$ cat src/rtl/index_xfer_ctrl.sv
// Register-file transfer sequencer for implied-mode 6502 ops (TAX..DEY).
// One op per handshake: IDLE -> SRC -> DST -> FIN, or IDLE -> FIN when the opcode is unsupported.
module index_xfer_ctrl (
   input  logic       CLK,
   input  logic       RST,
   input  logic       OP_VALID,
   input  logic [7:0] OP_CODE,
   output logic       OP_READY,
   input  logic [7:0] BUS,
   output logic       A_BE,
   output logic       X_BE,
   output logic       Y_BE,
   output logic       S_BE,
   output logic       A_LOAD,
   output logic       X_LOAD,
   output logic       Y_LOAD,
   output logic       S_LOAD,
   output logic       INC_EN,
   output logic       DEC_EN,
   output logic       FLAG_WE,
   output logic       FLAG_N,
   output logic       FLAG_Z,
   output logic       DONE,
   output logic       ILLEGAL
);

   typedef enum logic [1:0] {IDLE, SRC, DST, FIN} state_t;

   localparam logic [3:0] R_A = 4'b0001;
   localparam logic [3:0] R_X = 4'b0010;
   localparam logic [3:0] R_Y = 4'b0100;
   localparam logic [3:0] R_S = 4'b1000;

   state_t     state_q;
   logic [3:0] dst_q, be_q, load_q;
   logic       fwe_q, ready_q, inc_en_q, dec_en_q, flag_we_q, done_q, illegal_q;

   logic [3:0] src_d, dst_d;
   logic       inc_d, dec_d, fwe_d, legal_d;

   always_comb begin
      src_d   = '0;
      dst_d   = '0;
      inc_d   = 1'b0;
      dec_d   = 1'b0;
      fwe_d   = 1'b1;
      legal_d = 1'b1;
      case (OP_CODE)
         8'hAA: begin src_d = R_A; dst_d = R_X; end
         8'h8A: begin src_d = R_X; dst_d = R_A; end
         8'hA8: begin src_d = R_A; dst_d = R_Y; end
         8'h98: begin src_d = R_Y; dst_d = R_A; end
         8'hBA: begin src_d = R_S; dst_d = R_X; end
         8'h9A: begin src_d = R_X; dst_d = R_S; fwe_d = 1'b0; end
         8'hE8: begin src_d = R_X; dst_d = R_X; inc_d = 1'b1; end
         8'hCA: begin src_d = R_X; dst_d = R_X; dec_d = 1'b1; end
         8'hC8: begin src_d = R_Y; dst_d = R_Y; inc_d = 1'b1; end
         8'h88: begin src_d = R_Y; dst_d = R_Y; dec_d = 1'b1; end
         default: begin legal_d = 1'b0; fwe_d = 1'b0; end
      endcase
   end

   // Strobes are registered one state ahead, so each output reflects the state being entered.
   always_ff @(posedge CLK or posedge RST) begin
      if (RST) begin
         state_q   <= IDLE;
         dst_q     <= '0;
         fwe_q     <= 1'b0;
         ready_q   <= 1'b1;
         be_q      <= '0;
         load_q    <= '0;
         inc_en_q  <= 1'b0;
         dec_en_q  <= 1'b0;
         flag_we_q <= 1'b0;
         done_q    <= 1'b0;
         illegal_q <= 1'b0;
      end else begin
         done_q    <= 1'b0;
         illegal_q <= 1'b0;
         case (state_q)
            IDLE: begin
               if (OP_VALID) begin
                  dst_q   <= dst_d;
                  fwe_q   <= fwe_d;
                  ready_q <= 1'b0;
                  if (legal_d) begin
                     state_q  <= SRC;
                     be_q     <= src_d;
                     inc_en_q <= inc_d;
                     dec_en_q <= dec_d;
                  end else begin
                     state_q   <= FIN;
                     done_q    <= 1'b1;
                     illegal_q <= 1'b1;
                  end
               end
            end
            SRC: begin
               state_q   <= DST;
               load_q    <= dst_q;
               flag_we_q <= fwe_q;
            end
            DST: begin
               state_q   <= FIN;
               be_q      <= '0;
               load_q    <= '0;
               inc_en_q  <= 1'b0;
               dec_en_q  <= 1'b0;
               flag_we_q <= 1'b0;
               done_q    <= 1'b1;
            end
            FIN: begin
               state_q <= IDLE;
               ready_q <= 1'b1;
            end
            default: state_q <= IDLE;
         endcase
      end
   end

   logic in_dst;
   assign in_dst = (state_q == DST);

   assign OP_READY = ready_q;
   assign A_BE     = be_q[0];
   assign X_BE     = be_q[1];
   assign Y_BE     = be_q[2];
   assign S_BE     = be_q[3];
   assign A_LOAD   = load_q[0];
   assign X_LOAD   = load_q[1];
   assign Y_LOAD   = load_q[2];
   assign S_LOAD   = load_q[3];
   assign INC_EN   = inc_en_q;
   assign DEC_EN   = dec_en_q;
   assign FLAG_WE  = flag_we_q;
   assign FLAG_N   = in_dst & BUS[7];
   assign FLAG_Z   = in_dst & (BUS == 8'h00);
   assign DONE     = done_q;
   assign ILLEGAL  = illegal_q;

endmodule

$ cat config.mk
export PLATFORM = asap7
export DESIGN_NAME = index_xfer_ctrl
export DESIGN_NICKNAME = d
export VERILOG_FILES = /design/src/rtl/index_xfer_ctrl.sv
export SDC_FILE = /design/constraint.sdc
export NUM_CORES = 1
export LEC_CHECK = 0
export ABC_AREA = 1
export ABC_CLOCK_PERIOD_IN_PS = 400
export BUFFER_PORTS_ARGS = -buffer_cell BUFx4_ASAP7_75t_R
export CELL_PAD_IN_SITES_DETAIL_PLACEMENT = 0
export CELL_PAD_IN_SITES_GLOBAL_PLACEMENT = 1
export CORE_MARGIN = 2
export CORE_UTILIZATION = 40
export CORNER = TC
export CTS_CLUSTER_SIZE = 20
export DETAILED_ROUTE_END_ITERATION = 10
export PLACE_DENSITY_LB_ADDON = 0.1
export REMOVE_ABC_BUFFERS = 1
export SLEW_MARGIN = 20
export SYNTH_ARGS = -nofsm -noshare
export SYNTH_HDL_FRONTEND = slang
export SYNTH_SLANG_ARGS = --single-unit
$ cat constraint.sdc
# times in ps, capacitances in fF
create_clock -name CLK -period 400 [get_ports CLK]
set_input_delay 20 -clock CLK [delete_from_list [all_inputs] [get_ports CLK]]
set_output_delay 20 -clock CLK [all_outputs]
set_load 1 [all_outputs]
==> results of run 1 <==
## flip-flops by register name, summed over array words and instances (netlist names), 2 cells and up
register / cells
be_q: 4
dst_q: 4
load_q: 4
state_q: 2
## worst min-delay path, delay by kind of cell
kind | cells | cell delay [ps]
buffers and inverters | 2 | 37
AOI/OAI and AO/OA | 1 | 12
## routing by layer
metal,global-route usage (%),vias up,part of all wire [%]
M4,0.890,14,5.8
M1,-,630,-
M7,0,-,0
M3,7.88,55,47
M5,1.52,0,3.0
M6,0,0,0
M2,9.40,793,43
## power by group through the flow
stage / registers [mW] / clock network [mW] / logic [mW]
after floorplan: 0.0828 / 0 / 0.0922
after global placement: 0.0837 / 0 / 0.124
after detailed placement: 0.0840 / 0 / 0.125
after CTS: 0.0821 / 0.0379 / 0.126
after global routing: 0.0830 / 0.0396 / 0.131
final: 0.0819 / 0.0374 / 0.124
## area by class of cell
class                      instances  area (sq um)  share of cell area, %
clock buffer                       4         0.423                   1.48
inverter                          38          1.90                   6.64
multi-input combinational        113          12.3                   43.1
sequential                        21          7.96                   27.9
tap                               54          1.57                   5.52
tie                               21         0.919                   3.22
timing repair buffer              34          3.47                   12.2
## Yosys cell counts (2+ instances only)
| cell type | count |
|---|---|
| NAND2x1 | 29 |
| INVx1 | 30 |
| INVx2 | 5 |
| NAND3x1 | 7 |
| NOR2x1 | 27 |
| OAI21x1 | 9 |
| NOR2x2 | 7 |
| AO21x1 | 4 |
| AO22x1 | 5 |
| AOI22x1 | 2 |
| OA21x2 | 6 |
| AOI21x1 | 3 |
| NAND2x2 | 3 |
| INVx5 | 2 |
| DFFASRHQNx1 | 21 |
## worst max path at each step
stage	depth (start not counted)	slack (ps)	startpoint	to
floorplan	7	152	state_q[0]	DEC_EN
global placement	7	140	state_q[0]	be_q[2]
detailed placement	7	136	state_q[0]	be_q[3]
CTS	6	91	state_q[0]	FLAG_Z
global route	6	82	state_q[0]	FLAG_Z
finish	6	94	state_q[0]	FLAG_Z
## cells by family (layout without fill, tap and decap cells)
family                 count (synthesis)  count (layout)
AOI/OAI and AO/OA                     31              31
other                                  1              21
buffers and inverters                 41              76
DFF                                   21              21
and+or+nand+nor                       82              82
==> reports/results.tsv, run 1 <==
stage	metric	value	unit
logic_synthesis	syn_area_per_cell	0.129	sq um
finish	Antenna Cells	0	
worst_setup_path	crit path max fanout	7	
finish	Fillers	307	
worst_setup_path	Worst path top cell family by delay	flip-flops	
clock_tree	worst-case clock buffer depth	2	
drt	routed length on M2	187	um
clock_tree	Worst-path clk slew	37	ps
timing	Max Freq	3.27	GHz
drt	drt initial violations	15	
logic_synthesis	compound-cell area share of the yosys netlist	15.7	%
worst_setup_path	Setup Crit Path Kind	reg2out	
pwr	power share of the combinational group	50.9	%
logic_synthesis	Ys Warns	1	
hold_path	Worst Hold Launch	OP_VALID	
clock_tree	Clock Tree Root	BUFx2	
worst_setup_path	Critical Path Source Type	register	
worst_setup_path	Worst Setup End Kind	primary output	
pwr	total power	0.243	mW
logic_synthesis	Post-Synthesis Cell Area	22.7	sq um
pwr	power share of the clock group	15.4	%
timing	Final Hold Fails	0	
worst_setup_path	Crit Reg-Reg Endpoint	fwe_q	
floorplan	# rows	27	
logic_synthesis	post-synth cell types	31	
drt	WL M4	25	um
pwr	Leak	20.7	nW
worst_setup_path	CP Cell Sequence	INVx1 > NOR2x1 > INVx1 > OR5x1 > NOR2x1 > BUFx4	
global_routing	vias in the first global route	1471	
drt	DRC viols	0	
placed_design	# port buffers	34	
logic_synthesis	ys async rst share	100	%
clock_tree	Num CTS Buffers	3	
flow_run	max cap viols	0	
logic_synthesis	register area share after synthesis	35.1	%
pwr	Pwr Density	8510	mW/mm^2
clock_tree	# clock sinks	21	
logic_synthesis	Synth Instances	176	
timing	setup tns final	0	ps
logic_synthesis	Top FF cell, synth	DFFASRHQNx1	
drt	ANT nets after route	0	
logic_synthesis	XOR/XNOR share of the synthesized area	0	%
hold_path	worst min path class	in2reg	
worst_setup_path	WP buf/inv	3	
placed_design	Placed Cells	281	
placed_design	Setup WS pre-CTS	136	ps
worst_setup_path	FF-to-FF Start	state_q[0]	
run_status	outcome	finished, final reports clean	
floorplan	Starting Density	41.8	%
global_routing	Tot GR Track Use	4.06	%
clock_tree	post-CTS setup buffer count	0	
drt	DR vias	1492	
finish	final design area excluding fillers	28.5	sq um
worst_setup_path	CP max stage delay	82	ps
drt	DR WL/cell	1.51	um
clock_tree	H-tree lvl count	1	
timing	Post-Route Skew	4.31	ps
logic_synthesis	Synth area leaders	DFFASRHQNx1 (35%), NAND2x1 (11%), NOR2x1 (10%)	
pwr	Internal	0.139	mW
timing	Final Cycle Share	76.5	%
placed_design	RePlAce Congestion	0.534	
finish	Layout Area Growth over Synthesis	25.8	%
logic_synthesis	area fraction of the dominant cell type after synthesis	35.1	%
worst_setup_path	Critical Path Slowest Stage Cell	DFFASRHQNx1	
finish	most frequent cells in the layout	BUFx4 (34), INVx1 (30), NAND2x1 (29), NOR2x1 (27)	
pwr	switching share of power	42.8	%
drt	M3 wire len	204	um
logic_synthesis	Yosys reg bits	21	
finish	commonest non-fill, non-tap cell in the layout	BUFx4	
logic_synthesis	fraction of the mapped netlist area in adder cells	0	%
worst_setup_path	Critical Path AT	286	ps
floorplan	io pins	35	
drt	Vias per Instance	5.24	
worst_setup_path	Worst Reg-to-Reg Cells	5	
logic_synthesis	combinational family with the most area after synthesis	simple AND/OR/NAND/NOR gates	
clock_tree	TritonCTS clock tree	done	
global_routing	first-pass GRT wire length	715	um
floorplan	Die Area	133	sq um
pwr	Net Sw Power	0.104	mW
placed_design	DP Area	28.1	sq um
timing	final setup violation count	0	
pwr	Seq pwr share	33.7	%
finish	share of cells above drive strength 1	29.4	%
timing	post-route setup slack	94.1	ps
finish	Finished Core Util	52.5	%
finish	Total Nets Final	251	
drt	first drt pass iteration count	2	
worst_setup_path	critical path required time	380	ps
placed_design	DPL Wire Length	375	um
global_routing	total congestion overflow	0	
worst_setup_path	r2r setup slk	135	ps
clock_tree	Post-CTS Resized	0	
floorplan	Die Span X	11.5	um
logic_synthesis	area share of and/or/nand/nor cells after synthesis	38.5	%
drt	DRT Wirelength	430	um
clock_tree	Worst-Skew Late Latency	47	ps
clock_tree	hold buffers post-CTS	0	
floorplan	core area	54.3	sq um
hold_path	hold worst-path end	state_q[1]	
timing	Worst-Margin Slew	180	ps
logic_synthesis	cell taking the most area after synthesis	DFFASRHQNx1	
timing	Tmin final	306	ps
timing	Hold Worst Slack	2.39	ps
timing	RSZ-0062 raised after global routing	false	
timing	Slew headroom	43.6	%
hold_path	hold-critical path depth	3	
timing	Slew Limit Fails	0	
pwr	VDD IR max	0.00221	V
floorplan	Die Y-Extent	11.5	um
global_routing	pin count of the biggest net entering global routing	22	
finish	Post-Layout Cell Count	285	
No activity file was read; power rests on OpenSTA's default activity.
==> run 2: changes to the inputs <==
--- a/config.mk
+++ b/config.mk
@@ -6,12 +6,12 @@
 export NUM_CORES = 1
 export LEC_CHECK = 0
 export ABC_AREA = 1
-export ABC_CLOCK_PERIOD_IN_PS = 400
+export ABC_CLOCK_PERIOD_IN_PS = 260
 export BUFFER_PORTS_ARGS = -buffer_cell BUFx4_ASAP7_75t_R
 export CELL_PAD_IN_SITES_DETAIL_PLACEMENT = 0
 export CELL_PAD_IN_SITES_GLOBAL_PLACEMENT = 1
 export CORE_MARGIN = 2
-export CORE_UTILIZATION = 40
+export CORE_UTILIZATION = 39
 export CORNER = TC
 export CTS_CLUSTER_SIZE = 20
 export DETAILED_ROUTE_END_ITERATION = 10
==> constraint.sdc (replaced) <==
# times in ps, capacitances in fF
create_clock -name CLK -period 260 [get_ports CLK]
set_input_delay 13 -clock CLK [delete_from_list [all_inputs] [get_ports CLK]]
set_output_delay 13 -clock CLK [all_outputs]
set_load 1 [all_outputs]
==> run 2 against run 1 <==
Net effect:
- count of clock-buffer cells in the layout stayed put
- core utilization rose by 1.1 points
- die area rose by 1.7%
- combinational power is 84% higher
- non-clock buffer count rose by 12
- sequential power rose by 47%
- critical endpoint unchanged
- largest cell class unchanged
- largest power group unchanged
==> reports/results.tsv, run 2 (synthesized netlist as in run 1, its figures left out) <==
stage	metric	value	unit	change
run_status	outcome	finished, final reports clean		
timing	Slew Limit Fails	0		unchanged
timing	Tmin final	250	ps	
worst_setup_path	CP Cell Sequence	INVx1 > NOR2x1 > INVx2 > OR5x1 > NOR2x1 > BUFx4		
timing	Slew headroom	64.1	%	+21 points
finish	share of cells above drive strength 1	33.3	%	+3.9 points
timing	Max Freq	3.99	GHz	
worst_setup_path	Worst Setup End Kind	primary output		
flow_run	max cap viols	0		unchanged
global_routing	first-pass GRT wire length	744	um	+4.1%
finish	most frequent cells in the layout	BUFx4 (34), INVx1 (29), NAND2x1 (29), NOR2x1 (27)		
hold_path	worst min path class	in2async		
drt	DRC viols	0		unchanged
drt	first drt pass iteration count	2		unchanged
worst_setup_path	Critical Path Slowest Stage Cell	DFFASRHQNx1		
drt	DRT Wirelength	450	um	+4.7%
finish	Layout Area Growth over Synthesis	30.4	%	
finish	Total Nets Final	263		+4.8%
placed_design	Setup WS pre-CTS	18.1	ps	-118 ps
clock_tree	H-tree lvl count	1		unchanged
global_routing	total congestion overflow	0		unchanged
timing	Post-Route Skew	2.74	ps	-1.57 ps
timing	final setup violation count	0		unchanged
timing	Final Hold Fails	0		unchanged
floorplan	core area	55.1	sq um	+1.4%
floorplan	Die Y-Extent	11.6	um	+0.82%
clock_tree	# clock sinks	21		unchanged
floorplan	Die Area	135	sq um	+1.7%
timing	Final Cycle Share	96.3	%	
worst_setup_path	CP max stage delay	66	ps	-16 ps
clock_tree	TritonCTS clock tree	done		
clock_tree	Worst-path clk slew	38	ps	+2 ps
drt	Vias per Instance	5.23		about the same
finish	register area	7.96	sq um	unchanged
worst_setup_path	Critical Path AT	237	ps	-49 ps
finish	commonest non-fill, non-tap cell in the layout	BUFx4		
worst_setup_path	Critical Path Source Type	register		
floorplan	Die Span X	11.6	um	+0.82%
finish	Post-Layout Cell Count	297		+4.2%
floorplan	io pins	35		unchanged
clock_tree	Num CTS Buffers	3		unchanged
clock_tree	Worst-Skew Late Latency	47	ps	about the same
drt	DR vias	1554		+4.2%
placed_design	DPL Wire Length	390	um	+4.1%
finish	Antenna Cells	0		unchanged
worst_setup_path	critical path required time	247	ps	-133 ps
pwr	Pwr Density	13700	mW/mm^2	+61%
pwr	VDD IR max	0.00411	V	+86%
worst_setup_path	crit-path most repeated cell	NOR2x1		
pwr	total power	0.406	mW	+67%
placed_design	# port buffers	34		unchanged
finish	area of the multi-input gates	12.3	sq um	unchanged
timing	post-route setup slack	9.69	ps	-84.4 ps
clock_tree	Clock Tree Root	BUFx2		
timing	Hold Worst Slack	8.94	ps	+6.54 ps
global_routing	vias in the first global route	1548		+5.2%
global_routing	Tot GR Track Use	4.21	%	+0.15 points
placed_design	RePlAce Congestion	0.531		-0.56%
pwr	Leak	22.0	nW	+6.3%
drt	drt initial violations	27		+12
placed_design	Placed Cells	287		+2.1%
finish	Fillers	310		+0.98%
floorplan	Starting Density	41.2	%	-0.60 points
finish	Finished Core Util	53.7	%	+1.1 points
finish	Largest regs	be_q x4, dst_q x4, load_q x4		
clock_tree	worst-case clock buffer depth	2		unchanged
drt	ANT nets after route	0		unchanged
global_routing	pin count of the biggest net entering global routing	14		-36%
worst_setup_path	crit path max fanout	2		-5
timing	Worst-Margin Slew	115	ps	-65.7 ps
worst_setup_path	Setup Crit Path Kind	reg2out		
drt	DR WL/cell	1.52	um	+0.42%
floorplan	# rows	27		unchanged
-- run 2: cell types whose count changed in the layout (fill, tap and decap cells not counted), sizes merged --
cell  previous run  this run
BUF             38        50
-- run 2: worst paths after layout --
kind | from | endpoint | slack, ps | cells past startpoint
worst max-delay path | state_q[0] | FLAG_Z | 10 | 6
worst min-delay path | RST | load_q[1] | 9 | 3
worst max register to register | state_q[1] | be_q[2] | 16 | 8
worst min register to register | dst_q[1] | dst_q[1] | 57 | 1
max in group asynchronous | RST | state_q[0] | 174 | 4
min in group CLK | OP_VALID | state_q[1] | 13 | 4
-- run 2: power breakdown --
| part | total (mW) | leakage [nW] | internal [mW] | switching (mW) |
|---|---|---|---|---|
| registers | 0.120 | 3.29 | 0.110 | 0.0103 |
| clock network | 0.0579 | 0.512 | 0.0280 | 0.0299 |
| logic | 0.228 | 18.2 | 0.101 | 0.127 |
-- run 2: cell type report --
| class | instances | share of cell area (%) |
|---|---|---|
| Tap cell | 54 | 5.32 |
| Sequential cell | 21 | 26.9 |
| Inverter | 38 | 6.46 |
| Clock buffer | 4 | 1.43 |
| Tie cell | 21 | 3.10 |
| Timing Repair Buffer | 46 | 15.2 |
| Multi-Input combinational cell | 113 | 41.6 |
-- run 2: metal layers --
| metal | global-route usage (%) | wire, um | vias up |
|---|---|---|---|
| M1 | - | - | 655 |
| M2 | 9.02 | 183 | 837 |
| M3 | 8.75 | 227 | 51 |
| M4 | 1.14 | 27 | 11 |
| M5 | 1.45 | 11 | 0 |
| M6 | 0 | 0 | 0 |
| M7 | 0 | 0 | - |
-- run 2: timing repair --
action	in CTS	in global routing
hold buffers	2	0
setup buffers	3	1
resized for setup	1	0
endpoints found under the setup margin	1	1
hold endpoints to repair	12	0
-- run 2: stage by stage --
| stage | cell area, sq um | TNS [ps] |
|---|---|---|
| 2_1_floorplan | 23.1 | 0 |
| 3_3_place_gp | 28.6 | 0 |
| 3_5_place_dp | 28.6 | 0 |
| 4_1_cts | 29.5 | 0 |
| 5_1_grt | 29.6 | -0.502 |
| 6_report | 29.6 | 0 |
-- run 2: worst max-delay path, delay by kind of cell (launching register included) --
family | cells | cell delay [ps]
and+or+nand+nor | 3 | 74
buffers and inverters | 3 | 51
DFF | 1 | 66
==> run 3: changes to the inputs <==
--- a/config.mk
+++ b/config.mk
@@ -8,7 +8,7 @@
 export ABC_AREA = 1
 export ABC_CLOCK_PERIOD_IN_PS = 260
 export BUFFER_PORTS_ARGS = -buffer_cell BUFx4_ASAP7_75t_R
-export CELL_PAD_IN_SITES_DETAIL_PLACEMENT = 0
+export CELL_PAD_IN_SITES_DETAIL_PLACEMENT = 1
 export CELL_PAD_IN_SITES_GLOBAL_PLACEMENT = 1
 export CORE_MARGIN = 2
 export CORE_UTILIZATION = 39
==> run 3 against run 2 <==
Net effect:
- clock power rose by 3%
- maximum frequency rose by 0.83%
- sequential power barely moved
- final cell count did not move
- largest power group unchanged
- non-clock buffer count did not move
- flip-flop and latch count did not move
- global-route usage rose by 0.49 points
- largest cell class unchanged
- core utilization did not move
- critical path depth did not move
==> reports/results.tsv, run 3 (synthesized netlist as in run 1, its figures left out) <==
stage	metric	value	unit	change
finish	Antenna Cells	0		unchanged
clock_tree	Worst-path clk slew	38	ps	about the same
finish	Post-Layout Cell Count	297		unchanged
worst_setup_path	Critical Path AT	235	ps	-2 ps
timing	RSZ-0062 raised after global routing	false		
clock_tree	# clock sinks	21		unchanged
placed_design	Placed Cells	287		unchanged
floorplan	io pins	35		unchanged
drt	Vias per Instance	5.30		+1.3%
pwr	power share of the combinational group	55.9	%	-0.2 points
finish	most frequent cells in the layout	BUFx4 (34), INVx1 (29), NAND2x1 (29), NOR2x1 (27)		
floorplan	# rows	27		unchanged
finish	register area	7.96	sq um	unchanged
pwr	Internal	0.237	mW	-0.76%
finish	share of cells above drive strength 1	33.3	%	unchanged
clock_tree	worst-case clock buffer depth	2		unchanged
drt	DRC viols	0		unchanged
pwr	VDD IR max	0.00276	V	-33%
clock_tree	TritonCTS clock tree	done		
worst_setup_path	crit path max fanout	2		unchanged
hold_path	worst min path class	in2async		
floorplan	core area	55.1	sq um	unchanged
placed_design	DPL Wire Length	428	um	+9.7%
drt	ANT nets after route	0		unchanged
timing	post-route setup slack	11.7	ps	+2.06 ps
floorplan	Die Span X	11.6	um	unchanged
finish	Largest regs	be_q x4, dst_q x4, load_q x4		
finish	area of the multi-input gates	12.3	sq um	unchanged
worst_setup_path	Worst Setup End Kind	primary output		
placed_design	Setup WS pre-CTS	16.0	ps	-2.09 ps
clock_tree	Clock Tree Root	BUFx2		
placed_design	# port buffers	34		unchanged
floorplan	Starting Density	41.2	%	unchanged
global_routing	pin count of the biggest net entering global routing	14		unchanged
pwr	Seq pwr share	29.5	%	about the same
finish	commonest non-fill, non-tap cell in the layout	BUFx4		
timing	Post-Route Skew	3.77	ps	+1.03 ps
worst_setup_path	r2r setup slk	13	ps	-3 ps
global_routing	first-pass GRT wire length	819	um	+10%
floorplan	Die Area	135	sq um	unchanged
worst_setup_path	Setup Crit Path Kind	reg2out		
timing	final setup violation count	0		unchanged
finish	Total Nets Final	263		unchanged
placed_design	DP Area	28.6	sq um	unchanged
timing	Max Freq	4.03	GHz	+0.83%
timing	Final Cycle Share	95.5	%	-0.79 points
drt	drt initial violations	32		+19%
global_routing	total congestion overflow	0		unchanged
clock_tree	Worst-Skew Late Latency	49	ps	+2 ps
floorplan	Die Y-Extent	11.6	um	unchanged
timing	setup tns final	0	ps	unchanged
timing	Tmin final	248	ps	-2.06 ps
placed_design	RePlAce Congestion	0.531		unchanged
run_status	outcome	finished, final reports clean		
pwr	Leak	22.0	nW	+0.11%
clock_tree	Num CTS Buffers	3		unchanged
finish	final design area excluding fillers	29.6	sq um	unchanged
pwr	Net Sw Power	0.172	mW	+2.5%
drt	DRT Wirelength	495	um	+10%
timing	Slew Limit Fails	0		unchanged
timing	Slew headroom	64.3	%	+0.18 points
pwr	power share of the clock group	14.6	%	+0.3 points
drt	DR WL/cell	1.67	um	+10%
global_routing	vias in the first global route	1658		+7.1%
drt	DR vias	1574		+1.3%
finish	Layout Area Growth over Synthesis	30.4	%	unchanged
pwr	switching share of power	42.0	%	+0.79 points
clock_tree	H-tree lvl count	1		unchanged
global_routing	Tot GR Track Use	4.70	%	+0.49 points
pwr	Pwr Density	13800	mW/mm^2	+0.59%
timing	Worst-Margin Slew	114	ps	-0.566 ps
timing	Hold Worst Slack	7.24	ps	-1.70 ps
worst_setup_path	critical path required time	247	ps	about the same
drt	first drt pass iteration count	4		+2
flow_run	max cap viols	0		unchanged
finish	Fillers	420		+35%
timing	Final Hold Fails	0		unchanged
worst_setup_path	Critical Path Source Type	register		
-- run 3: what timing repair did --
action,in CTS,in global routing
pin swaps,0,2
hold buffers,2,0
setup buffers,3,1
setup endpoints to repair,1,2
gates resized for setup,1,0
endpoints found under the hold margin,12,0
-- run 3: stage by stage --
step / power (mW) / util, %
2_1_floorplan: 0.269 / -
3_3_place_gp: 0.335 / 52.0
3_5_place_dp: 0.340 / 52.0
4_1_cts: 0.409 / 53.5
5_1_grt: 0.427 / 53.7
6_report: 0.409 / 53.7
-- run 3: path summary, 6_finish.rpt --
| kind | cells past startpoint | from | endpoint |
|---|---|---|---|
| worst max-delay path | 6 | state_q[0] | FLAG_Z |
| worst min-delay path | 3 | RST | be_q[0] |
| worst max register to register | 8 | state_q[1] | be_q[2] |
| worst min register to register | 1 | dst_q[1] | dst_q[1] |
| max in group asynchronous | 4 | RST | dst_q[3] |
| min in group CLK | 4 | OP_VALID | state_q[1] |
-- run 3: layout make-up --
| cell class | instances | area share, % |
|---|---|---|
| Multi-Input combinational cell | 113 | 41.6 |
| Sequential cell | 21 | 26.9 |
| Timing Repair Buffer | 46 | 15.2 |
| Inverter | 38 | 6.46 |
| Tap cell | 54 | 5.32 |
| Tie cell | 21 | 3.10 |
| Clock buffer | 4 | 1.43 |
-- run 3: routing by layer --
layer  GRT usage (%)  vias to the layer above  wire (um)
M6                 0                        0          0
M4              1.47                       12         33
M1                 -                      654          -
M5              1.75                        0         14
M3              10.0                       57        255
M7                 0                        -          0
M2              9.47                      851        192
-- run 3: power groups by stage --
stage / registers [mW] / logic (mW) / clock network, mW
after floorplan: 0.127 / 0.142 / 0
after global placement: 0.126 / 0.209 / 0
after detailed placement: 0.127 / 0.213 / 0
after CTS: 0.121 / 0.229 / 0.0595
after global routing: 0.122 / 0.242 / 0.0634
final: 0.121 / 0.229 / 0.0595
-- run 3: critical path, cell delays in order, from the launching register on --
cell	delay, ps
DFFASRHQNx1	66
INVx1	16
NOR2x1	18
INVx2	11
OR5x1	40
NOR2x1	11
BUFx4	24
